[src/rtl/blinky_pkg.sv]
// Shared definitions for the button/LED blocks: decoder FSM state encoding and
// default tick counts derived from the 27 MHz board clock.
package blinky_pkg;

    localparam int C_FREQ_HZ      = 27_000_000;
    localparam int DEBOUNCE_MS    = 10;
    localparam int LONG_MS        = 1000;
    localparam int DEBOUNCE_TICKS = (C_FREQ_HZ / 1000) * DEBOUNCE_MS;
    localparam int LONG_TICKS     = (C_FREQ_HZ / 1000) * LONG_MS;

    typedef enum logic [2:0] {
        IDLE         = 3'd0,
        PRESS_WAIT   = 3'd1,
        HELD         = 3'd2,
        LONG_HELD    = 3'd3,
        RELEASE_WAIT = 3'd4
    } btn_state_e;

endpackage

[src/rtl/button_sync.sv]
// Two-flop synchronizer for asynchronous pins; the reset value should be the
// pin's idle level so no phantom edge appears when reset is released.
module button_sync #(
    parameter int               WIDTH     = 1,
    parameter logic [WIDTH-1:0] RESET_VAL = '0
) (
    input  logic             clk_i,
    input  logic             rst_ni,
    input  logic [WIDTH-1:0] d_i,
    output logic [WIDTH-1:0] q_o
);

    logic [WIDTH-1:0] meta_q;
    logic [WIDTH-1:0] sync_q;

    always_ff @(posedge clk_i or negedge rst_ni) begin
        if (!rst_ni) begin
            meta_q <= RESET_VAL;
            sync_q <= RESET_VAL;
        end else begin
            meta_q <= d_i;
            sync_q <= meta_q;
        end
    end

    assign q_o = sync_q;

endmodule

[src/rtl/button_press_decoder.sv]
// Debounces one raw push-button pin and turns it into clock-synchronous
// press/release/long-press pulses, a debounced level and a short-press toggle.
module button_press_decoder
    import blinky_pkg::*;
#(
    parameter int C_DEBOUNCE_TICKS = DEBOUNCE_TICKS,
    parameter int C_LONG_TICKS     = LONG_TICKS,
    parameter bit C_ACTIVE_LOW     = 1'b1
) (
    input  logic i_clock,
    input  logic i_reset_n,
    input  logic i_button,
    output logic o_pressed,
    output logic o_press_pulse,
    output logic o_release_pulse,
    output logic o_long_pulse,
    output logic o_toggle
);

    localparam int DW = $clog2(C_DEBOUNCE_TICKS + 1);
    localparam int HW = $clog2(C_LONG_TICKS + 1);
    localparam logic [DW-1:0] DEB_LAST  = DW'(C_DEBOUNCE_TICKS - 1);
    localparam logic [HW-1:0] HOLD_LAST = HW'(C_LONG_TICKS - 1);

    logic [0:0] pin_sync;
    logic       act;

    button_sync #(
        .WIDTH     (1),
        .RESET_VAL (1'(C_ACTIVE_LOW))
    ) u_sync (
        .clk_i  (i_clock),
        .rst_ni (i_reset_n),
        .d_i    (i_button),
        .q_o    (pin_sync)
    );

    assign act = pin_sync[0] ^ C_ACTIVE_LOW;

    btn_state_e      state_q, state_d, prev_q;
    logic [DW-1:0]   deb_q, deb_d;
    logic [HW-1:0]   hold_q, hold_d;
    logic            long_q, long_d;

    // prev_q lets the output stage see each transition exactly once.
    always_ff @(posedge i_clock or negedge i_reset_n) begin
        if (!i_reset_n) begin
            state_q <= IDLE;
            prev_q  <= IDLE;
            deb_q   <= '0;
            hold_q  <= '0;
            long_q  <= 1'b0;
        end else begin
            state_q <= state_d;
            prev_q  <= state_q;
            deb_q   <= deb_d;
            hold_q  <= hold_d;
            long_q  <= long_d;
        end
    end

    always_comb begin
        state_d = state_q;
        deb_d   = deb_q;
        hold_d  = hold_q;
        long_d  = long_q;
        case (state_q)
            IDLE: begin
                if (act) begin
                    state_d = PRESS_WAIT;
                    deb_d   = DW'(1);
                end
            end
            PRESS_WAIT: begin
                if (!act) begin
                    state_d = IDLE;
                end else if (deb_q == DEB_LAST) begin
                    state_d = HELD;
                    hold_d  = '0;
                    long_d  = 1'b0;
                end else begin
                    deb_d = deb_q + DW'(1);
                end
            end
            HELD: begin
                if (!act) begin
                    state_d = RELEASE_WAIT;
                    deb_d   = DW'(1);
                end else if (hold_q == HOLD_LAST) begin
                    state_d = LONG_HELD;
                    long_d  = 1'b1;
                end else begin
                    hold_d = hold_q + HW'(1);
                end
            end
            LONG_HELD: begin
                if (!act) begin
                    state_d = RELEASE_WAIT;
                    deb_d   = DW'(1);
                end
            end
            RELEASE_WAIT: begin
                // A bounce returns to the held state without any pulse.
                if (act) begin
                    state_d = long_q ? LONG_HELD : HELD;
                end else if (deb_q == DEB_LAST) begin
                    state_d = IDLE;
                end else begin
                    deb_d = deb_q + DW'(1);
                end
            end
            default: state_d = IDLE;
        endcase
    end

    logic pressed_d, press_d, release_d, long_pulse_d, toggle_d;
    logic pressed_q, press_q, release_q, long_pulse_q, toggle_q;

    always_comb begin
        pressed_d    = (state_q == HELD) || (state_q == LONG_HELD) ||
                       (state_q == RELEASE_WAIT);
        press_d      = (prev_q == PRESS_WAIT) && (state_q == HELD);
        long_pulse_d = (prev_q == HELD) && (state_q == LONG_HELD);
        release_d    = (prev_q == RELEASE_WAIT) && (state_q == IDLE);
        toggle_d     = toggle_q ^ (release_d && !long_q);
    end

    always_ff @(posedge i_clock or negedge i_reset_n) begin
        if (!i_reset_n) begin
            pressed_q    <= 1'b0;
            press_q      <= 1'b0;
            release_q    <= 1'b0;
            long_pulse_q <= 1'b0;
            toggle_q     <= 1'b0;
        end else begin
            pressed_q    <= pressed_d;
            press_q      <= press_d;
            release_q    <= release_d;
            long_pulse_q <= long_pulse_d;
            toggle_q     <= toggle_d;
        end
    end

    assign o_pressed       = pressed_q;
    assign o_press_pulse   = press_q;
    assign o_release_pulse = release_q;
    assign o_long_pulse    = long_pulse_q;
    assign o_toggle        = toggle_q;

endmodule

[config.mk]
export PLATFORM = ihp-sg13g2
export DESIGN_NAME = button_press_decoder
export DESIGN_NICKNAME = d
export VERILOG_FILES = /design/src/rtl/blinky_pkg.sv /design/src/rtl/button_sync.sv /design/src/rtl/button_press_decoder.sv
export SDC_FILE = /design/constraint.sdc
export NUM_CORES = 1
export LEC_CHECK = 0
export BUFFER_PORTS_ARGS = -buffer_cell sg13g2_buf_2
export CORE_AREA = 24 24 125 128
export CTS_BUF_LIST = sg13g2_buf_2
export DETAILED_ROUTE_END_ITERATION = 10
export DIE_AREA = 0 0 149 152
export MAX_ROUTING_LAYER = Metal4
export PLACE_DENSITY = 0.74
export SYNTH_ARGS = -nofsm -noshare
export SYNTH_HDL_FRONTEND = slang
export SYNTH_SLANG_ARGS = --single-unit
[constraint.sdc]
create_clock -name i_clock -period 1.2 [get_ports i_clock]
set_input_delay 0 -clock i_clock [delete_from_list [all_inputs] [get_ports i_clock]]
set_output_delay 0 -clock i_clock [all_outputs]
set_load 0.05 [all_outputs]
# Yosys cells after proc, flatten, opt, wreduce, memory -nomap -nowiden
# Cells that the tools add are included.
word_totals:
  regBits: 58
  input_bits: 3
op_classes:
  add_sub_neg: 2
  eq_ne: 21
  muxes: 26
  n_bitwise: 1
  reduce_logical: 15
ops:
  columns: ["cell", "count"]
  rows:
  - ["$mux W25", 4]
  - ["$mux W19", 5]
  - ["$pmux W19 S4", 1]
  - ["$pmux W25 S2", 1]
  - ["$add A25 B1 Y25 const B", 1]
  - ["$eq A25 B25 Y1 const B", 1]
  - ["$mux W3", 8]
  - ["$reduce_and A5 Y1", 4]
  - ["$add A19 B1 Y19 const B", 1]
  - ["$eq A19 B19 Y1 const B", 1]
  - ["$pmux W3 S5", 1]
  - ["$ne A2 B2 Y1 const B", 6]
  - ["$eq A3 B2 Y1 const B", 3]
  - ["$eq A3 B1 Y1 const B", 2]
  - ["$eq A3 B3 Y1 const B", 2]
  - ["$ne A2 B1 Y1 const B", 3]
  - ["$ne A3 B2 Y1 const B", 2]
  - ["$mux W1", 5]
  - ["$logic_and A1 B1 Y1", 4]
  - ["$reduce_bool A4 Y1", 1]
  - ["$logic_not A3 Y1", 1]
  - ["$ne A3 B3 Y1 const B", 1]
  - ["$logic_or A1 B1 Y1", 2]
  - ["$pmux W1 S2", 1]
  - ["other kinds (4)", 4]

# Logic depth before layout (Yosys ltp)
# Gate-level depths: netlist of the first run.
depth:
  ltp_word: 4
  depth_mapped: 9

# By module
# Synthesis of the first run repeated with hierarchy kept, for this count alone.
unflattened:
  cells_unflattened: 330
  hier_area_um2: 5510.3
modules_own_cells:
  columns: ["mod", "n_inst", "cells_per_inst", "area_per_inst_um2"]
  rows:
  - ["button_press_decoder", 1, 326, 5397.8]
  - ["button_sync", 1, 4, 112.5]

# Worst setup path before layout of the first run
# OpenSTA, ideal clock, no wires.
synth_timing:
  path_type: "flip-flop to flip-flop"
  start: "register deb_q[2]"
  end: "register hold_q[7]"
  setup_ps: 118
  arrival_ps: 1158
  path_slack_ps: -76
  path_stages_with_launch: 9
  path_buffers: 2
  path_cell_list: "dfrbpq_1 -> and4_1 -> buf_2 -> and4_1 -> and4_1 -> buf_8 -> a21o_2 -> nand3_1 -> mux2_1"
synth_between:
  elab_chain_cells: 3
synth_rtl:
  columns: ["element", "line", "text"]
  rows:
  - ["from (decl)", "button_press_decoder.sv:41", "logic [DW-1:0] deb_q, deb_d;"]
  - ["from (signal assigned)", "button_press_decoder.sv:50", "deb_q <= '0;"]
  - ["from (signal assigned)", "button_press_decoder.sv:56", "deb_q <= deb_d;"]
  - ["$eq A19 B19 Y1", "button_press_decoder.sv:77", "end else if (deb_q == DEB_LAST) begin"]
  - ["$ne A2 B2 Y1 (no source line)", null, null]
  - ["$reduce_and A5 Y1 (no source line)", null, null]
  - ["to (signal assigned)", "button_press_decoder.sv:57", "hold_q <= hold_d;"]
  - ["to (decl)", "button_press_decoder.sv:42", "logic [HW-1:0] hold_q, hold_d;"]
# Every way passes these cells.
# A chain may end at the register's enable or synchronous reset.

# Worst setup path after layout of the first run
layout_timing:
  start: "register deb_q[3]"
  end: "register deb_q[14]"
layout_between:
  elab_chain_cells: 4
  elab_cells_between_ends: 6
  cone_classes: "1 x add/sub; 1 x eq/ne; 4 x mux"
layout_rtl:
  columns: ["element", "line", "text"]
  rows:
  - ["$add A19 B1 Y19 / $eq A19 B19 Y1 (equally long branches)", null, null]
  - ["$mux W19 (*)", "button_press_decoder.sv:77, button_press_decoder.sv:106", null]
  - ["$mux W19 (on tied branches)", "button_press_decoder.sv:75, button_press_decoder.sv:104", null]
  - ["$pmux W19 S4 (*)", "button_press_decoder.sv:67", "case (state_q)"]
# Every way passes the cells marked *; elsewhere a longest branch is shown, timed or not. The select of a mux whose other input is x is not followed.

==> metrics.txt, run 1 <==
worst hold margin 151 ps; mux cell area share after synthesis 0.00324; row cnt 26; CP Launch Point deb_q[3]; clk root buf buf_2; Mapped Cells 337; most frequent cells in the layout buf_1, buf_2, dfrbpq_1; Yosys Warn Count 1; worst hold path endpoint u_sync.meta_q; DRC errors left 0; r2r worst-path depth 8; Seq cells post-synth 58; Fin Setup TNS -2320 ps; compound-gate portion of the synthesized area 0.103; placeable core area 0.00991 sq mm; port buffer count 7; Final ANT Viol Nets 0; commonest non-fill, non-tap cell in the layout buf_1; Slowest-stage cell, CP and4_2; Die ar. 0.0226 sq mm; Post-synth top flop dfrbpq_1; DRT Pass-1 Iters 4; total number of vias 2916; crit path kind reg2reg; clock slew at reported path FFs 60 ps; post-synthesis simple-gate area fraction 0.278; clock share of power 0.204; Tap Cells 0; hold_sp i_button; Tot Pwr 3.63 mW; WL final 10400 um; Net Count, Synth 340; maximum clock path buffer count 2; crit share post-route 1.10; relative slew slack 0.914; FF-to-FF End deb_q[14]; Hold Crit Depth 3; CP most frequent cell nand4_1; die height 152 um; synthesized area 0.00559 sq mm; Setup WS pre-CTS -87.1 ps; post-layout min period 1320 ps; Final Hold Vio Count 0; register area share after synthesis 0.508; vias per cell 5.87; Fmax 0.755 GHz; Remaining Overflow, GRT 0; max-fanout violation count 1; switching pwr 569 uW; pwr dens 509 mW/mm^2; XOR/XNOR share of the synthesized area 0.0623; share of the synthesized area in the top cell type 0.508; switch share 0.157; Largest stage delay, worst path 210 ps; Post-Syn Area per Cell 16.6 sq um; crit path launch type register; Wirelength per Cell 20.9 um; htree depth 4; Final Setup Violations 38; share of post-route cells with drive strength above 1 0.217; RSZ-0062 raised after global routing yes; reg2reg start deb_q[3]; DP HPWL 7440 um; first-pass GRT wire length 16700 um; final design utilization 0.718; Hold WC Path Type in2reg; Critical Path RT 1410 ps; CP Data Arrival Time 1530 ps; combinational share of power 0.055; Initial Utilization 0.565; GR Util All Layers 0.0882; Area growth syn-to-layout 27.2%; antenna violations before repair 0; Die Wd 149 um; CP cell instances and4_2, nand4_1, a221oi_1, buf_2, buf_1, nand4_1, nor3_1, a21o_1; largest net degree at the start of global routing 17; status complete, but fails checks; failing checks fanout limit, setup timing; Leak Pwr 222 nW; Slew Limit Fails 0; largest family of logic cells by synthesized area simple AND/OR/NAND/NOR gates; final worst slack -124 ps; CP Max Fanout 8; io pins 8; Flop pwr share 0.741; cts bufs inserted 17; Slew @ Worst Pin 217 ps; CP endpoint kind register; # diodes 0; vias in the first global route 2818; total of max-cap violations 0; CTS tree done; largest cells by area after synthesis dfrbpq_1, xor2_1, nor2_1; Synth area leader dfrbpq_1; final layout net count 496; Int Pwr 3.06 mW; Worst-Skew Late Latency 320 ps; Max rail drop VDD 5410 uV; routability-driven placement congestion ratio 0.583; skew final 15.1 ps; DR iter-0 viols 153; synth unique cells 34; CTS sink count 58; R2R setup slack -120 ps
-- per-layer routing --
| metal | part of all wire | wire length (um) | track usage |
|---|---|---|---|
| Metal2 | 0.53 | 5510 | 0.162 |
| Metal3 | 0.42 | 4380 | 0.0982 |
| Metal4 | 0.048 | 499 | 0.00178 |
| Metal5 | 0 | 0 | - |
-- synthesized netlist by cell type (9+ instances only) --
cell and n:
nor2b_1 10, nor2_1 35, nand3_1 19, xor2_1 20
nor3_1 11, a21oi_1 19, inv_1 12, and2_1 16
dfrbpq_1 58, and4_1 9, nand2_1 21, o21ai_1 26
nand4_1 16
-- worst max-delay path by stage --
stage / end / slack (ps) / cells past startpoint
6_report: deb_q[14] / -120 / 8
5_1_grt: deb_q[5] / -220 / 9
4_1_cts: deb_q[1] / -90 / 8
3_5_place_dp: deb_q[1] / -90 / 8
3_3_place_gp: hold_q[9] / -60 / 7
2_1_floorplan: hold_q[7] / -60 / 8
-- cell families (layout without fill, tap and decap cells) --
group,after synthesis,in the layout
DFF,58,58
xor gates and xnor gates,24,24
AOI/OAI and AO/OA,58,58
buffers and inverters,30,190
and+or+nand+nor,166,166
muxes,1,1
-- through the flow --
stage	cells	area (sq um)
final	497	7120
after global routing	497	7120
after CTS	482	6850
after detailed placement	439	6410
after global placement	439	6410
after floorplan	337	5620
-- timing repair --
item	in CTS	in global routing
hold buffers	2	0
setup endpoints to repair	38	48
cloned	0	0
pin swaps	23	30
setup buffers	19	17
endpoints found under the hold margin	6	0
resized for setup	24	31
-- final cells by class --
class                      count  area, sq um
inverter                      12         65.3
fill                         440         2790
clock buffer                  17          154
timing repair buffer         155         1410
clock inverter                 6         32.7
multi-input combinational    249         2600
sequential                    58         2860
-- power groups by stage --
stage / Combinational (mW) / Sequential [mW] / Clock [mW]
2_1_floorplan: 0.0812 / 2.73 / 0
3_3_place_gp: 0.172 / 2.72 / 0
3_5_place_dp: 0.177 / 2.73 / 0
4_1_cts: 0.187 / 2.69 / 0.749
5_1_grt: 0.220 / 2.69 / 0.850
6_report: 0.200 / 2.69 / 0.738
-- worst max-delay path: cells and delay by family, from the launching register on --
kind | cells | cell delay [ps]
simple gates | 4 | 580
buf+inv | 2 | 250
compound gates | 2 | 200
flops | 1 | 190
-- state kept, by name (all words and copies together) (netlist names) --
| register | cells |
|---|---|
| o_press_pulse | 1 |
| o_release_pulse | 1 |
| prev_q | 3 |
| o_pressed | 1 |
| long_q | 1 |
| deb_q | 19 |
| state_q | 3 |
| o_toggle | 1 |
| u_sync.meta_q | 1 |
| o_long_pulse | 1 |
| hold_q | 25 |
| u_sync.q_o | 1 |
Note: power is estimated with default switching activity, not from simulation.
==> inputs of run 2 (changes only) <==
--- a/config.mk
+++ b/config.mk
@@ -6,12 +6,13 @@
 export NUM_CORES = 1
 export LEC_CHECK = 0
 export BUFFER_PORTS_ARGS = -buffer_cell sg13g2_buf_2
-export CORE_AREA = 24 24 125 128
+export CORE_AREA = 24 24 124 127
 export CTS_BUF_LIST = sg13g2_buf_2
 export DETAILED_ROUTE_END_ITERATION = 10
-export DIE_AREA = 0 0 149 152
+export DIE_AREA = 0 0 148 151
 export MAX_ROUTING_LAYER = Metal4
 export PLACE_DENSITY = 0.74
 export SYNTH_ARGS = -nofsm -noshare
 export SYNTH_HDL_FRONTEND = slang
+export SYNTH_HIERARCHICAL = 1
 export SYNTH_SLANG_ARGS = --single-unit
==> metrics.txt, run 2 <==
Max rail drop VDD 5410 uV (about the same); die height 151 um (was 152 um); skew final 11.1 ps (was 15.1 ps); Mapped Cells 330 (was 337); CP endpoint kind register (unchanged); pwr dens 514 mW/mm^2 (was 509 mW/mm^2); WL final 10700 um (was 10400 um); Fmax 0.788 GHz (was 0.755 GHz); Wirelength per Cell 23.4 um (was 20.9 um); share of post-route cells with drive strength above 1 0.260 (was 0.217); RSZ-0062 raised after global routing yes (unchanged); max-fanout violation count 1 (unchanged); CTS tree done (unchanged); htree depth 4 (unchanged); biggest regs hold_q: 25 flops, deb_q: 19 flops (unchanged); hold_sp i_button (unchanged); Die Wd 148 um (was 149 um); commonest non-fill, non-tap cell in the layout buf_1 (unchanged); Initial Utilization 0.562 (was 0.565); Post-synth top flop dfrbpq_1 (unchanged); final layout net count 457 (was 496); Seq cells post-synth 58 (unchanged); total number of vias 2823 (was 2916); GR Util All Layers 0.0894 (was 0.0882); max reg flops 25 (unchanged); Reg with most FFs hold_q (unchanged); Die ar. 0.0223 sq mm (was 0.0226 sq mm); final cell count without fillers 458 (was 497); relative slew slack 0.913 (was 0.914); Critical Path RT 1410 ps (about the same); Remaining Overflow, GRT 0 (unchanged); # diodes 0 (unchanged); Inst Count DP 402 (was 439); Yosys Warn Count 4 (was 1); io pins 8 (unchanged); largest net degree at the start of global routing 17 (unchanged); cts bufs inserted 17 (unchanged); routability-driven placement congestion ratio 0.579 (was 0.583); register area share after synthesis 0.516 (was 0.508); post-layout min period 1270 ps (was 1320 ps); Metal4 wire length 537 um (was 499 um); worst hold margin 150 ps (was 151 ps); Metal2 WL 6130 um (was 5510 um); Slew @ Worst Pin 218 ps (was 217 ps); clk root buf buf_2 (unchanged); vias in the first global route 2746 (was 2818); Post-Syn Area per Cell 16.7 sq um (was 16.6 sq um); maximum clock path buffer count 2 (unchanged); largest cells by area after synthesis dfrbpq_1, nor2_1, mux2_1 (was dfrbpq_1, xor2_1, nor2_1); R2R setup slack -70 ps (was -120 ps); Slew Limit Fails 0 (unchanged); crit path kind reg2reg (unchanged); DR iter-0 viols 180 (was 153); Tap Cells 0 (unchanged); Final ANT Viol Nets 0 (unchanged); Flop pwr share 0.733 (was 0.741); antenna violations before repair 0 (unchanged); most frequent cells in the layout buf_1, dfrbpq_1, buf_2 (was buf_1, buf_2, dfrbpq_1); final design utilization 0.726 (was 0.718); Area growth syn-to-layout 29.2% (was 27.2%); Final Hold Vio Count 0 (unchanged); crit share post-route 1.06 (was 1.10); Synth area leader dfrbpq_1 (unchanged); status complete, but fails checks (unchanged); DP HPWL 6950 um (was 7440 um); row cnt 26 (unchanged); vias per cell 6.16 (was 5.87); Worst-Skew Late Latency 330 ps (was 320 ps); most frequent cell after synthesis dfrbpq_1 (unchanged); CTS sink count 58 (unchanged); Leak Pwr 216 nW (was 222 nW); Fin Setup TNS -734 ps (was -2320 ps); Final Setup Violations 26 (was 38); DRT Pass-1 Iters 4 (unchanged); clock slew at reported path FFs 50 ps (was 60 ps); total of max-cap violations 0 (unchanged); FF-to-FF End hold_q[19] (was deb_q[14]); r2r worst-path depth 8 (unchanged); worst hold path endpoint u_sync/meta_q (was u_sync.meta_q); port buffer count 7 (unchanged); CP Max Fanout 5 (was 8); Hold Crit Depth 3 (unchanged); crit path launch type register (unchanged); synthesized area 0.00551 sq mm (was 0.00559 sq mm); Tot Pwr 3.66 mW (was 3.63 mW); Post-synth top cells dfrbpq_1, nor2_1, inv_1 (was dfrbpq_1, nor2_1, o21ai_1); switch share 0.165 (was 0.157); CP Data Arrival Time 1480 ps (was 1530 ps); WL Metal3 4030 um (was 4380 um); clock share of power 0.203 (was 0.204); failing checks fanout limit, setup timing (unchanged); combinational share of power 0.064 (was 0.055); final worst slack -69.8 ps (was -124 ps); first-pass GRT wire length 16100 um (was 16700 um); Net Count, Synth 333 (was 340); synth unique cells 28 (was 34); placeable core area 0.00981 sq mm (was 0.00991 sq mm); reg2reg start state_q[1] (was deb_q[3]); Int Pwr 3.05 mW (was 3.06 mW); share of the synthesized area in the top cell type 0.516 (was 0.508); switching pwr 604 uW (was 569 uW); DRC errors left 0 (unchanged); Hold WC Path Type in2reg (unchanged)
run 2: cell count changes in the layout (fill, tap and decap cells not counted), sizes merged, moves of 8 or more:
cell / change
buf: -37
a21oi: -14
inv: +13
mux2: +12
xor2: -12
xnor2: +10
o21ai: -9
nor2: +8
run 2: worst max-delay path, cell delays in order (launching register included):
cell and delay, ps:
dfrbpq_2 230, buf_2 100, inv_2 40, nor4_2 140, buf_2 130, buf_8 90
nand4_1 150, or2_1 160, mux2_1 130
run 2: logic make-up (layout without fill, tap and decap cells):
kind of cell | Yosys count | after routing | share of synthesized area
simple gates | 171 | 171 | 0.289
xor+xnor | 22 | 22 | 0.0580
compound gates | 28 | 28 | 0.0504
flops | 58 | 58 | 0.516
buf+inv | 38 | 166 | 0.0445
mux | 13 | 13 | 0.0428
run 2: what timing repair did:
action                                 CTS  global route
gates resized for setup                 16            74
endpoints found under the hold margin    3             0
hold buffers                             2             0
setup endpoints to repair               34            47
setup buffers                            6            27
pin swaps                                6            48
run 2: power by group through the flow:
stage / clock network [mW] / logic (mW) / registers, mW
after floorplan: 0 / 0.102 / 2.72
after global placement: 0 / 0.193 / 2.72
after detailed placement: 0 / 0.199 / 2.72
after CTS: 0.757 / 0.208 / 2.68
after global routing: 0.848 / 0.262 / 2.68
final: 0.742 / 0.234 / 2.68
run 2: routing by layer:
metal   GRT usage  share of wire  vias to the layer above
Metal5          -              0                        -
Metal4    0.00148          0.050                        0
Metal3     0.0907           0.38                      111
Metal2      0.176           0.57                     1282
Metal1          -              -                     1430
run 2: layout make-up:
cell class,instances,area (sq um)
fillers,430,2690
clock buffers,17,154
repair buffers,118,1280
inverters,25,143
flip-flops and latches,58,2860
multi-input cells,234,2650
clock inverters,6,32.7
run 2: how the worst max path moves through the flow:
stage	slack [ps]	start	cells after the start	endpoint
CTS	-10	deb_q[11]	7	deb_q[0]
finish	-70	state_q[1]	8	hold_q[19]
global placement	-50	deb_q[10]	6	deb_q[0]
floorplan	-10	deb_q[10]	6	hold_q[7]
global route	-160	state_q[1]	8	hold_q[19]
detailed placement	-60	deb_q[3]	7	hold_q[2]
run 2: through the flow:
stage | setup slack, ps | cell area, sq um
CTS | -14.7 | 6500
global placement | -49.6 | 6160
detailed placement | -56.0 | 6160
floorplan | -10.2 | 5520
finish | -69.8 | 7120
global route | -162 | 7120
